`src/rtl/sr_pkg.sv`:
```
// Shared definitions for the shift-register serial controller.
//  - CMD_*      : {c1,c0} command codes understood by the universal shift register
//  - sr_state_e : controller FSM states
//  - state_ctrl : Moore decode of a state into the register's {en, c1, c0} pins
package sr_pkg;

  localparam logic [1:0] CMD_HOLD = 2'b00;
  localparam logic [1:0] CMD_SHR  = 2'b01;
  localparam logic [1:0] CMD_SHL  = 2'b10;
  localparam logic [1:0] CMD_LOAD = 2'b11;

  typedef enum logic [2:0] {
    StIdle  = 3'd0,
    StLoad  = 3'd1,
    StShift = 3'd2,
    StHold  = 3'd3,
    StGap   = 3'd4
  } sr_state_e;

  function automatic logic [2:0] state_ctrl(sr_state_e st);
    logic [2:0] ctrl;
    ctrl = {1'b0, CMD_HOLD};
    case (st)
      StLoad:  ctrl = {1'b1, CMD_LOAD};
      StShift: ctrl = {1'b1, CMD_SHR};
      default: ctrl = {1'b0, CMD_HOLD};
    endcase
    return ctrl;
  endfunction

endpackage

```
`src/rtl/sr_serial_ctrl_if.sv`:
```
// Byte handshake between a data source and sr_serial_ctrl.
//  tx_data  : byte to send (source -> controller)
//  tx_valid : tx_data valid (source -> controller)
//  tx_ready : controller can accept a byte (controller -> source)
interface sr_serial_ctrl_if #(
  parameter int unsigned WIDTH = 8
);
  logic [WIDTH-1:0] tx_data;
  logic             tx_valid;
  logic             tx_ready;

  modport master (output tx_data, output tx_valid, input tx_ready);
  modport slave  (input tx_data, input tx_valid, output tx_ready);
endinterface

```
`src/rtl/sr_bit_timer.sv`:
```
// Loadable down-counter timing the HOLD and GAP phases.
//  clk, rst : clock and synchronous active-high reset
//  load     : capture load_val (takes priority over counting)
//  load_val : start value; the phase lasts load_val+1 cycles
//  count    : current count
//  tc       : terminal count, high while count is zero
module sr_bit_timer #(
  parameter int unsigned W = 1
) (
  input  logic         clk,
  input  logic         rst,
  input  logic         load,
  input  logic [W-1:0] load_val,
  output logic [W-1:0] count,
  output logic         tc
);

  logic [W-1:0] cnt_q;

  always_ff @(posedge clk) begin
    if (rst) begin
      cnt_q <= '0;
    end else if (load) begin
      cnt_q <= load_val;
    end else if (cnt_q != '0) begin
      cnt_q <= cnt_q - W'(1);
    end
  end

  assign count = cnt_q;
  assign tc    = (cnt_q == '0);

endmodule

```
`src/rtl/sr_serial_ctrl.sv`:
```
// Sequencer for an 8-bit universal shift register: accepts a byte, parallel-loads it, then shifts
// it right WIDTH times and emits the register flag (the bit shifted out) as an LSB-first stream.
//  sr_clk, sr_rst        : clock and synchronous active-high reset
//  tx                    : byte handshake (tx_data / tx_valid / tx_ready)
//  srdata_in             : captured byte for the register's parallel input
//  sr_en, sr_c1, sr_c0   : register enable and command
//  sr_flag               : register flag (bit shifted out of the LSB)
//  ser_out, ser_valid    : registered serial bit and its one-cycle strobe
//  done                  : pulse with the last bit's strobe
//  busy                  : high whenever not idle
module sr_serial_ctrl
  import sr_pkg::*;
#(
  parameter int unsigned WIDTH      = 8,
  parameter int unsigned BIT_CYCLES = 1,
  parameter int unsigned GAP_CYCLES = 1
) (
  input  logic             sr_clk,
  input  logic             sr_rst,
  sr_serial_ctrl_if.slave  tx,
  output logic [WIDTH-1:0] srdata_in,
  output logic             sr_en,
  output logic             sr_c1,
  output logic             sr_c0,
  input  logic             sr_flag,
  output logic             ser_out,
  output logic             ser_valid,
  output logic             done,
  output logic             busy
);

  localparam int unsigned TmrMax = (BIT_CYCLES > GAP_CYCLES) ? BIT_CYCLES : GAP_CYCLES;
  localparam int unsigned TmrW   = (TmrMax > 1) ? $clog2(TmrMax) : 1;
  localparam int unsigned CntW   = $clog2(WIDTH);

  localparam logic [TmrW-1:0] HoldLd  = TmrW'(BIT_CYCLES - 1);
  localparam logic [TmrW-1:0] GapLd   = (GAP_CYCLES > 0) ? TmrW'(GAP_CYCLES - 1) : '0;
  localparam logic [CntW-1:0] LastBit = CntW'(WIDTH - 1);

  sr_state_e       state_q;
  logic [CntW-1:0] bit_cnt_q;
  logic            tmr_load;
  logic [TmrW-1:0] tmr_val;
  logic [TmrW-1:0] tmr_count;
  logic            tmr_tc;
  logic            last_bit;
  logic            first_hold;
  logic [2:0]      ctrl;

  assign last_bit   = (bit_cnt_q == LastBit);
  // The timer is loaded with HoldLd on the way into HOLD, so that value marks the first cycle.
  assign first_hold = (tmr_count == HoldLd);

  // SHIFT always arms the HOLD timer; the last HOLD arms the GAP timer when a gap exists.
  always_comb begin
    tmr_load = 1'b0;
    tmr_val  = HoldLd;
    if (state_q == StShift) begin
      tmr_load = 1'b1;
    end else if (state_q == StHold && tmr_tc && last_bit && GAP_CYCLES != 0) begin
      tmr_load = 1'b1;
      tmr_val  = GapLd;
    end
  end

  sr_bit_timer #(
    .W (TmrW)
  ) u_timer (
    .clk      (sr_clk),
    .rst      (sr_rst),
    .load     (tmr_load),
    .load_val (tmr_val),
    .count    (tmr_count),
    .tc       (tmr_tc)
  );

  always_ff @(posedge sr_clk) begin
    if (sr_rst) begin
      state_q   <= StIdle;
      srdata_in <= '0;
      bit_cnt_q <= '0;
      ser_out   <= 1'b0;
      ser_valid <= 1'b0;
      done      <= 1'b0;
    end else begin
      ser_valid <= 1'b0;
      done      <= 1'b0;
      unique case (state_q)
        StIdle: begin
          if (tx.tx_valid) begin
            srdata_in <= tx.tx_data;
            bit_cnt_q <= '0;
            state_q   <= StLoad;
          end
        end
        StLoad:  state_q <= StShift;
        StShift: state_q <= StHold;
        StHold: begin
          // The flag was updated by the preceding SHIFT edge, so it is stable here.
          if (first_hold) begin
            ser_out   <= sr_flag;
            ser_valid <= 1'b1;
            done      <= last_bit;
          end
          if (tmr_tc) begin
            if (last_bit) begin
              state_q <= (GAP_CYCLES == 0) ? StIdle : StGap;
            end else begin
              bit_cnt_q <= bit_cnt_q + CntW'(1);
              state_q   <= StShift;
            end
          end
        end
        StGap: begin
          if (tmr_tc) state_q <= StIdle;
        end
        default: state_q <= StIdle;
      endcase
    end
  end

  assign ctrl                  = state_ctrl(state_q);
  assign {sr_en, sr_c1, sr_c0} = ctrl;
  assign tx.tx_ready           = (state_q == StIdle);
  assign busy                  = (state_q != StIdle);

endmodule

```
`src/flat_wrapper.sv`:
```
// flat-port wrapper written by rule: the top's interface ports become plain ports
module sr_serial_ctrl_flat import sr_pkg::*;
#(
  parameter int unsigned WIDTH      = 8,
  parameter int unsigned BIT_CYCLES = 1,
  parameter int unsigned GAP_CYCLES = 1
)
  (sr_clk, sr_rst, srdata_in, sr_en, sr_c1, sr_c0, sr_flag, ser_out, ser_valid, done, busy, tx_tx_data, tx_tx_valid, tx_tx_ready);
  sr_serial_ctrl_if #(.WIDTH(WIDTH)) tx_i ();
  input  logic sr_clk;
  input  logic sr_rst;
  output logic [WIDTH-1:0] srdata_in;
  output logic sr_en;
  output logic sr_c1;
  output logic sr_c0;
  input  logic sr_flag;
  output logic ser_out;
  output logic ser_valid;
  output logic done;
  output logic busy;
  input wire logic [$bits(tx_i.tx_data)-1:0] tx_tx_data;
  input wire logic [$bits(tx_i.tx_valid)-1:0] tx_tx_valid;
  output wire logic [$bits(tx_i.tx_ready)-1:0] tx_tx_ready;
  assign tx_i.tx_data = tx_tx_data;
  assign tx_i.tx_valid = tx_tx_valid;
  assign tx_tx_ready = tx_i.tx_ready;
  sr_serial_ctrl #(.WIDTH(WIDTH), .BIT_CYCLES(BIT_CYCLES), .GAP_CYCLES(GAP_CYCLES)) u_core (.sr_clk(sr_clk), .sr_rst(sr_rst), .tx(tx_i), .srdata_in(srdata_in), .sr_en(sr_en), .sr_c1(sr_c1), .sr_c0(sr_c0), .sr_flag(sr_flag), .ser_out(ser_out), .ser_valid(ser_valid), .done(done), .busy(busy));
endmodule
```
`config.mk`:
```
export PLATFORM = asap7
export DESIGN_NAME = sr_serial_ctrl_flat
export DESIGN_NICKNAME = d
export VERILOG_FILES = /design/src/rtl/sr_pkg.sv /design/src/rtl/sr_serial_ctrl_if.sv /design/src/rtl/sr_bit_timer.sv /design/src/rtl/sr_serial_ctrl.sv /design/src/flat_wrapper.sv
export SDC_FILE = /design/constraint.sdc
export NUM_CORES = 1
export LEC_CHECK = 0
export BUFFER_PORTS_ARGS = -buffer_cell BUFx3_ASAP7_75t_R
export CAP_MARGIN = 20
export CORE_ASPECT_RATIO = 1.25
export CORE_MARGIN = 3
export CORE_UTILIZATION = 51
export CORNER = TC
export DETAILED_ROUTE_END_ITERATION = 8
export GPL_TIMING_DRIVEN = 1
export PLACE_DENSITY = 0.79
export SETUP_SLACK_MARGIN = 5.0
export SLEW_MARGIN = 15
export SYNTH_ARGS = -nofsm -noshare
export SYNTH_HDL_FRONTEND = slang
export SYNTH_HIERARCHICAL = 1
export SYNTH_MINIMUM_KEEP_SIZE = 0
export SYNTH_SLANG_ARGS = --single-unit
export TNS_END_PERCENT = 1
```
`constraint.sdc`:
```
# times in ps, capacitances in fF
create_clock -name sr_clk -period 260 [get_ports sr_clk]
set_clock_uncertainty 10 [all_clocks]
set_input_delay 52 -clock sr_clk [delete_from_list [all_inputs] [get_ports sr_clk]]
set_output_delay 52 -clock sr_clk [all_outputs]
set_load 10 [all_outputs]
```
==> impl_metrics.ini, run 1 <==
[status]
outcome = finished, violations left
failed_checks = negative setup slack

[cts]
max-clock-path-buffers = 2
clkSinkCount = 18
htree_levels = 1
cts_tree = done
clk_pin_slew_ps = 34
cts_root_buf = BUFx2
cts-hold-fix-buffers = 0
clk_latency_ps = 47
cts-buffers-inserted = 3

[worst_setup_path]
critical_path_class = flip-flop to output pin
critPathArrivalTime_ps = 212
cp_slowest_cell = DFFHQNx2
crit_family = flip-flops
critPathMaxFanout = 6
cp-end-kind = output pin
path_cells = XOR2x2, AND2x4, BUFx6f
crit_required_ps = 198
critPathBufInv = 1
cp-start-kind = flip-flop
slowest_delay_ps = 80

[synthesis]
netlist_instances = 105
syn-num-nets = 117
avgSynthCellArea_sq_um = 0.122
async_flop_share = 0
netlist_area_sq_um = 12.8
synth_flop_cell = DFFHQNx1
yosysWarnings = 34
synth_seq_cells = 18
yosysSeqAreaShare = 0.410
synth.distinct_cells = 25

[power]
p_leak_nw = 16.3
powerDensity_mw_per_mm2 = 12800
clockPowerShare = 0.212
p_int_mw = 0.140
switchingPower_mw = 0.0765
combPwrFrac = 0.364
power_frac_seq = 0.423
finalPower_mw = 0.216
ir_drop_mv = 4.75
sw_frac_of_total = 0.354

[global_route]
grt_max_degree = 12
overflow = 0
grt_first_pass_wirelength_um = 440
grt_pass1_vias = 935
grtUsageTotal = 0.0286

[sta]
worst_pin_slew_ps = 67.0
final_max_slew_viol_count = 0
fmax_mhz = 3650
worst_slack_ps = -14.1
relSlewSlack = 0.791
holdWs_ps = 6.94
period_share = 1.05
finalHoldViolations = 0
period_needed_ps = 274
setup_violations = 4
rsz0062_at_grt = true

[cells_and_area]
drive_above_1_share = 0.519
nets = 148
areaGrowthSynthToFinish_pct = 32.0
fillerInstances = 129
n_antenna_cell = 0

[floorplan]
start_util = 0.564
core_sq_um = 22.7
design.portCount = 28
fp.dieW_um = 10.5
rows = 19
die-area_sq_um = 122
die_y_um = 11.6

[place]
preCtsSetupSlack_ps = 23.3
portBuffers = 27
dp_hpwl_um = 232
gp_congestion = 0.486

[routing]
vias = 991
post_drt_via_cell_ratio = 5.73
first_pass_iters = 4
wl_um = 283
wl_per_cell_um = 1.64
drc_errors = 0
ant_nets = 0
drt_iter0_drc = 24

[flow_run]
max_cap_violations = 0

[worst_hold_path]
min_path_type = primary input to flip-flop
[final timing paths]
| check | endpoint | cells past startpoint | startpoint | slack (ps) |
|---|---|---|---|---|
| max | sr_c0 | 3 | u_core/state_q[0] | -14 |
| min | u_core/ser_valid | 2 | sr_rst | 7 |
| max reg2reg | u_core/bit_cnt_q[2] | 5 | u_core/state_q[0] | 13 |
| min reg2reg | u_core/srdata_in[1] | 2 | u_core/srdata_in[1] | 66 |
[synth_stat cells (2+ instances only)]
cell type / n / area (sq um)
BUFx2: 3 / 0.219
AND2x2: 2 / 0.175
INVx1: 21 / 0.919
AND4x1: 4 / 0.408
BUFx6f: 3 / 0.437
OR2x2: 8 / 0.700
NAND2x1: 2 / 0.175
AO21x1: 4 / 0.350
DFFHQNx1: 18 / 5.25
AND3x1: 5 / 0.437
OR3x1: 3 / 0.262
NOR2x1: 6 / 0.525
OA21x2: 2 / 0.204
OAI21x1: 3 / 0.350
OA211x2: 11 / 1.28
[worst reg2reg max path, stage by stage (launching register included)]
cell and delay (ps):
DFFHQNx2 80, BUFx3 31, NOR2x1 19, AND4x1 46
AO32x1 30, AND2x2 21
[through the flow]
stage / area, sq um / setup TNS (ps) / util / std cells
after global placement: 16.0 / 0 / 0.703 / 168
after CTS: 16.6 / -47.1 / 0.732 / 173
after floorplan: 12.8 / 0 / - / 105
after global routing: 16.9 / -62.9 / 0.744 / 173
after detailed placement: 16.0 / 0 / 0.703 / 168
final: 16.9 / -41.0 / 0.744 / 173
[routing by layer]
| metal | vias up | global-route usage | wire length (um) |
|---|---|---|---|
| M4 | 24 | 0.0137 | 24 |
| M2 | 509 | 0.0512 | 96 |
| M7 | - | 0 | 0 |
| M1 | 399 | - | - |
| M6 | 0 | 0 | 0 |
| M3 | 59 | 0.0512 | 123 |
| M5 | 0 | 0.0262 | 39 |
[flip-flops by register name, summed over array words and instances (netlist names)]
signal and flops:
u_core/state_q 3, u_core/ser_out 1, u_core/u_timer/count 1, u_core/srdata_in 8, u_core/ser_valid 1, u_core/done 1, u_core/bit_cnt_q 3
[cell type report]
class / instances / area [sq um] / share of cell area
repair buffers: 32 / 3.09 / 0.183
inverters: 22 / 1.01 / 0.0595
tie cells: 1 / 0.0437 / 0.00259
multi-input cells: 58 / 6.05 / 0.358
well taps: 38 / 1.11 / 0.0656
flip-flops and latches: 18 / 5.26 / 0.311
clock buffers: 4 / 0.335 / 0.0198
[placed cells by master (no fill, tap or decap), types with 3 or more instances in the layout]
| cell type | instances |
|---|---|
| BUFx3 | 27 |
| INVx1 | 19 |
| DFFHQNx1 | 17 |
| OA211x2 | 11 |
| OR2x2 | 8 |
| NOR2x1 | 6 |
| BUFx6f | 5 |
| AND3x1 | 4 |
| AO21x1 | 4 |
| AND4x1 | 4 |
| BUFx2 | 3 |
| INVx2 | 3 |
| OR3x1 | 3 |
| OAI21x1 | 3 |
[power by group through the flow]
stage | Combinational [mW] | Sequential (mW) | Clock, mW
after detailed placement | 0.0727 | 0.0952 | 0
after CTS | 0.0772 | 0.0914 | 0.0462
after global placement | 0.0725 | 0.0952 | 0
final | 0.0788 | 0.0916 | 0.0460
after global routing | 0.0816 | 0.0918 | 0.0488
after floorplan | 0.0584 | 0.0939 | 0
[cells by family after synthesis]
kind of cell / after synthesis / share of synthesized area
and+or+nand+nor: 36 / 0.267
xor gates and xnor gates: 1 / 0.0125
buffers and inverters: 28 / 0.128
other: 1 / 0.00342
AOI/OAI and AO/OA: 21 / 0.180
DFF: 18 / 0.410
[repair_timing]
item | in CTS | in global routing
endpoints found under the hold margin | 0 | 0
pin swaps | 1 | 2
setup endpoints to repair | 5 | 5
setup buffers | 1 | 0
resized for setup | 8 | 8
No activity file was read; power rests on OpenSTA's default activity.
==> inputs of run 2 (changes only) <==
==> constraint.sdc (replaced) <==
# times in ps, capacitances in fF
create_clock -name sr_clk -period 280 [get_ports sr_clk]
set_clock_uncertainty 10 [all_clocks]
set_input_delay 56 -clock sr_clk [delete_from_list [all_inputs] [get_ports sr_clk]]
set_output_delay 56 -clock sr_clk [all_outputs]
set_load 10 [all_outputs]
==> impl_metrics.ini, run 2 (same netlist as run 1, synthesis figures left out) <==
[status]
outcome = finished, final reports clean

[cts]
cts-hold-fix-buffers = 0
cts-buffers-inserted = 3
max-clock-path-buffers = 2
clkSinkCount = 18
htree_levels = 1
cts_tree = done
cts_root_buf = BUFx2
clk_pin_slew_ps = 32
clk_latency_ps = 45

[worst_setup_path]
critPathArrivalTime_ps = 210
critPathMaxFanout = 6
cp-end-kind = output pin
r2r_start = u_core/state_q[0]
rr_endpoint = u_core/bit_cnt_q[2]
critical_path_class = flip-flop to output pin
rr_worst_depth = 5
crit_required_ps = 214
r2r_setup_slack_ps = 36
cp-start-kind = flip-flop

[sta]
period_needed_ps = 276
tns_ps = 0
final_max_slew_viol_count = 0
period_share = 0.985
holdWs_ps = 13.4
setup_violations = 0
finalHoldViolations = 0
rsz0062_at_grt = true
fmax_mhz = 3620
relSlewSlack = 0.722
worst_pin_slew_ps = 89.1

[cells_and_area]
fillerInstances = 138
largest_register_ffs = 8
layout_commonest_cell = BUFx3
largest_register = u_core/srdata_in
n_antenna_cell = 0
top_regs = u_core/srdata_in x8, u_core/bit_cnt_q x3, u_core/state_q x3
areaGrowthSynthToFinish_pct = 28.8
most-common-layout-cells = BUFx3, INVx1, DFFHQNx1
final_core_util = 0.726
nets = 146
drive_above_1_share = 0.504
finish.instance_area_sq_um = 16.5

[routing]
drt_iter0_drc = 30
drc_errors = 0
wl_m3_um = 126
m4_length_um = 26
m2Wirelength_um = 91
wl_um = 279
ant_nets = 0
post_drt_via_cell_ratio = 5.57
first_pass_iters = 3
vias = 952
wl_per_cell_um = 1.63

[power]
ir_drop_mv = 4.90
powerDensity_mw_per_mm2 = 11900
p_int_mw = 0.128
combPwrFrac = 0.357
p_leak_nw = 15.7
switchingPower_mw = 0.0692
power_frac_seq = 0.433
sw_frac_of_total = 0.351
clockPowerShare = 0.211

[place]
placed_area_sq_um = 15.8
gp_congestion = 0.484
dp_hpwl_um = 228
portBuffers = 27

[global_route]
grtUsageTotal = 0.0277
grt_max_degree = 17
grt_pass1_vias = 927
grt_first_pass_wirelength_um = 433
overflow = 0

[worst_hold_path]
whs_path_depth = 2
hold_end = u_core/ser_valid
hp-start = sr_rst
min_path_type = primary input to flip-flop

[floorplan]
design.portCount = 28
die-area_sq_um = 122
core_sq_um = 22.7
start_util = 0.564
die_y_um = 11.6
fp.dieW_um = 10.5
rows = 19

[flow_run]
max_cap_violations = 0
==> run 2: changes by cell type in the layout (fill, tap and decap cells not counted) <==
cell    change
INVx2       -1
AND3x2      +1
INVx1       +1
BUFx6f      -2
AND3x4      -1
==> run 2: metal layers <==
| metal | global-route usage | share of wire |
|---|---|---|
| M2 | 0.0508 | 0.33 |
| M3 | 0.0512 | 0.45 |
| M4 | 0.0137 | 0.093 |
| M5 | 0.0210 | 0.12 |
| M6 | 0 | 0 |
| M7 | 0 | 0 |
==> run 2: final cells by class <==
| class | instances | area, sq um | share of cell area |
|---|---|---|---|
| clock buffer | 4 | 0.335 | 0.0203 |
| inverter | 22 | 0.991 | 0.0601 |
| multi-input combinational | 58 | 5.95 | 0.361 |
| sequential | 18 | 5.26 | 0.319 |
| tap | 38 | 1.11 | 0.0672 |
| tie | 1 | 0.0437 | 0.00265 |
| timing repair buffer | 30 | 2.80 | 0.170 |
==> run 2: power groups by stage <==
stage                     sequential (mW)  clock, mW  combinational (mW)
after floorplan                    0.0872          0              0.0542
after global placement             0.0885          0              0.0667
after detailed placement           0.0886          0              0.0670
after CTS                          0.0851     0.0415              0.0708
after global routing               0.0855     0.0437              0.0733
final                              0.0852     0.0415              0.0703
==> run 2: worst max path at each step <==
stage                 startpoint  endpoint  slack (ps)  cells past startpoint
6_report       u_core/state_q[0]     sr_c0           4                      3
3_3_place_gp   u_core/state_q[0]      busy          41                      3
2_1_floorplan  u_core/state_q[1]     sr_en          21                      4
4_1_cts        u_core/state_q[0]     sr_c1           5                      3
3_5_place_dp   u_core/state_q[0]      busy          40                      3
5_1_grt        u_core/state_q[0]      busy          -2                      3
==> run 2: worst max-delay path, stage by stage (launching register included) <==
cell	delay, ps
DFFHQNx2	79
XOR2x2	41
AND2x4	20
BUFx6f	22
==> run 2: through the flow <==
step	power [mW]	setup WS (ps)	std cells
floorplan	0.141	21.1	105
global placement	0.155	41.4	166
detailed placement	0.156	40.0	166
CTS	0.197	5.45	171
global route	0.202	-2.06	171
finish	0.197	4.11	171
==> run 2: what timing repair did <==
| action | 4_1_cts | 5_1_grt |
|---|---|---|
| pin swaps | 1 | 1 |
| setup buffers | 1 | 0 |
| gates resized for setup | 7 | 3 |
| setup endpoints to repair | 5 | 4 |
==> inputs of run 3 (changes only) <==
--- a/config.mk
+++ b/config.mk
@@ -9,11 +9,11 @@
 export CAP_MARGIN = 20
 export CORE_ASPECT_RATIO = 1.25
 export CORE_MARGIN = 3
-export CORE_UTILIZATION = 51
+export CORE_UTILIZATION = 46
 export CORNER = TC
 export DETAILED_ROUTE_END_ITERATION = 8
 export GPL_TIMING_DRIVEN = 1
-export PLACE_DENSITY = 0.79
+export PLACE_DENSITY = 0.75
 export SETUP_SLACK_MARGIN = 5.0
 export SLEW_MARGIN = 15
 export SYNTH_ARGS = -nofsm -noshare
==> constraint.sdc (replaced) <==
# times in ps, capacitances in fF
create_clock -name sr_clk -period 240 [get_ports sr_clk]
set_clock_uncertainty 10 [all_clocks]
set_input_delay 60 -clock sr_clk [delete_from_list [all_inputs] [get_ports sr_clk]]
set_output_delay 60 -clock sr_clk [all_outputs]
set_load 10 [all_outputs]
==> impl_metrics.ini, run 3 (same netlist as run 1, synthesis figures left out) <==
[status]
outcome = finished, violations left
failed_checks = negative setup slack

[routing]
drt_iter0_drc = 26
vias = 945
wl_per_cell_um = 1.53
post_drt_via_cell_ratio = 5.31
first_pass_iters = 3
ant_nets = 0
drc_errors = 0
wl_um = 273

[floorplan]
start_util = 0.510
fp.dieW_um = 10.7
core_sq_um = 25.1
design.portCount = 28
die_y_um = 11.9
die-area_sq_um = 128
rows = 20

[worst_setup_path]
critical_path_class = flip-flop to output pin
r2r_setup_slack_ps = -0.9
crit_required_ps = 170
cp-start-kind = flip-flop
cp-end-kind = output pin
rr_worst_depth = 6
critPathArrivalTime_ps = 196
critPathMaxFanout = 5

[place]
portBuffers = 27
placed_area_sq_um = 16.4
dp_cells = 173
dp_hpwl_um = 232
gp_congestion = 0.463

[cells_and_area]
areaGrowthSynthToFinish_pct = 32.8
layout_commonest_cell = BUFx3
most-common-layout-cells = BUFx3, INVx1, DFFHQNx1
fillerInstances = 147
final_core_util = 0.678
n_antenna_cell = 0
largest_register_ffs = 8
finish.instance_area_sq_um = 17.0
largest_register = u_core/srdata_in
nets = 151
drive_above_1_share = 0.529
regArea_sq_um = 5.25
fin_cells = 178
top_regs = u_core/srdata_in x8, u_core/bit_cnt_q x3, u_core/state_q x3
multi_input_area_sq_um = 5.96

[cts]
clk_pin_slew_ps = 32
max-clock-path-buffers = 2
cts-buffers-inserted = 3
clkSinkCount = 18
cts_root_buf = BUFx2
htree_levels = 1
cts_tree = done
clk_latency_ps = 45
cts-hold-fix-buffers = 0

[sta]
setup_violations = 6
rsz0062_at_grt = true
period_share = 1.11
worst_pin_slew_ps = 68.5
relSlewSlack = 0.786
fmax_mhz = 3760
worst_slack_ps = -25.9
final_max_slew_viol_count = 0
period_needed_ps = 266
finalHoldViolations = 0

[worst_hold_path]
min_path_type = primary input to flip-flop
whs_path_depth = 2

[global_route]
overflow = 0
grt_max_degree = 13
grt_first_pass_wirelength_um = 430
grt_pass1_vias = 955
grtUsageTotal = 0.0268

[power]
ir_drop_mv = 5.72
p_leak_nw = 16.4
powerDensity_mw_per_mm2 = 13600

[flow_run]
max_cap_violations = 0
## run 3: path summary, 6_finish.rpt
| path | start | to |
|---|---|---|
| worst max-delay path | u_core/state_q[0] | busy |
| worst min-delay path | tx_tx_data[6] | u_core/srdata_in[6] |
| worst max register to register | u_core/state_q[0] | u_core/bit_cnt_q[2] |
| worst min register to register | u_core/srdata_in[3] | u_core/srdata_in[3] |
## run 3: area by class of cell
| class | count | area share |
|---|---|---|
| inverters | 22 | 0.0592 |
| repair buffers | 35 | 0.190 |
| clock buffers | 4 | 0.0197 |
| flip-flops and latches | 18 | 0.309 |
| tie cells | 1 | 0.00257 |
| multi-input cells | 58 | 0.351 |
| well taps | 40 | 0.0686 |
## run 3: critical path: stages, from the launching register on
cell and delay, ps:
DFFHQNx1 65, AND3x2 46, INVx2 10, BUFx3 29
## run 3: power by group
group | switching (mW) | internal, mW | total, mW
Clock | 0.0277 | 0.0205 | 0.0482
Combinational | 0.0507 | 0.0344 | 0.0851
Sequential | 0.00247 | 0.0959 | 0.0983
## run 3: per-stage QoR
stage	TNS, ps	setup slack, ps	hold WS [ps]	total power [mW]
finish	-120	-25.9	30.8	0.232
global placement	0	16.7	65.8	0.184
CTS	-129	-28.3	29.7	0.234
floorplan	0	2.55	47.2	0.167
detailed placement	0	12.6	66.1	0.185
global route	-162	-32.6	28.6	0.238
## run 3: repair_timing
action | in CTS | in global routing
pin swaps | 2 | 0
setup buffers | 1 | 0
endpoints found under the setup margin | 5 | 8
gates resized for setup | 9 | 0
## run 3: metal layers
layer | track usage | vias to the layer above | wire, um
M4 | 0.0195 | 16 | 37
M6 | 0 | 0 | 0
M1 | - | 405 | -
M2 | 0.0484 | 483 | 94
M3 | 0.0479 | 41 | 113
M5 | 0.0174 | 0 | 27
M7 | 0 | - | 0
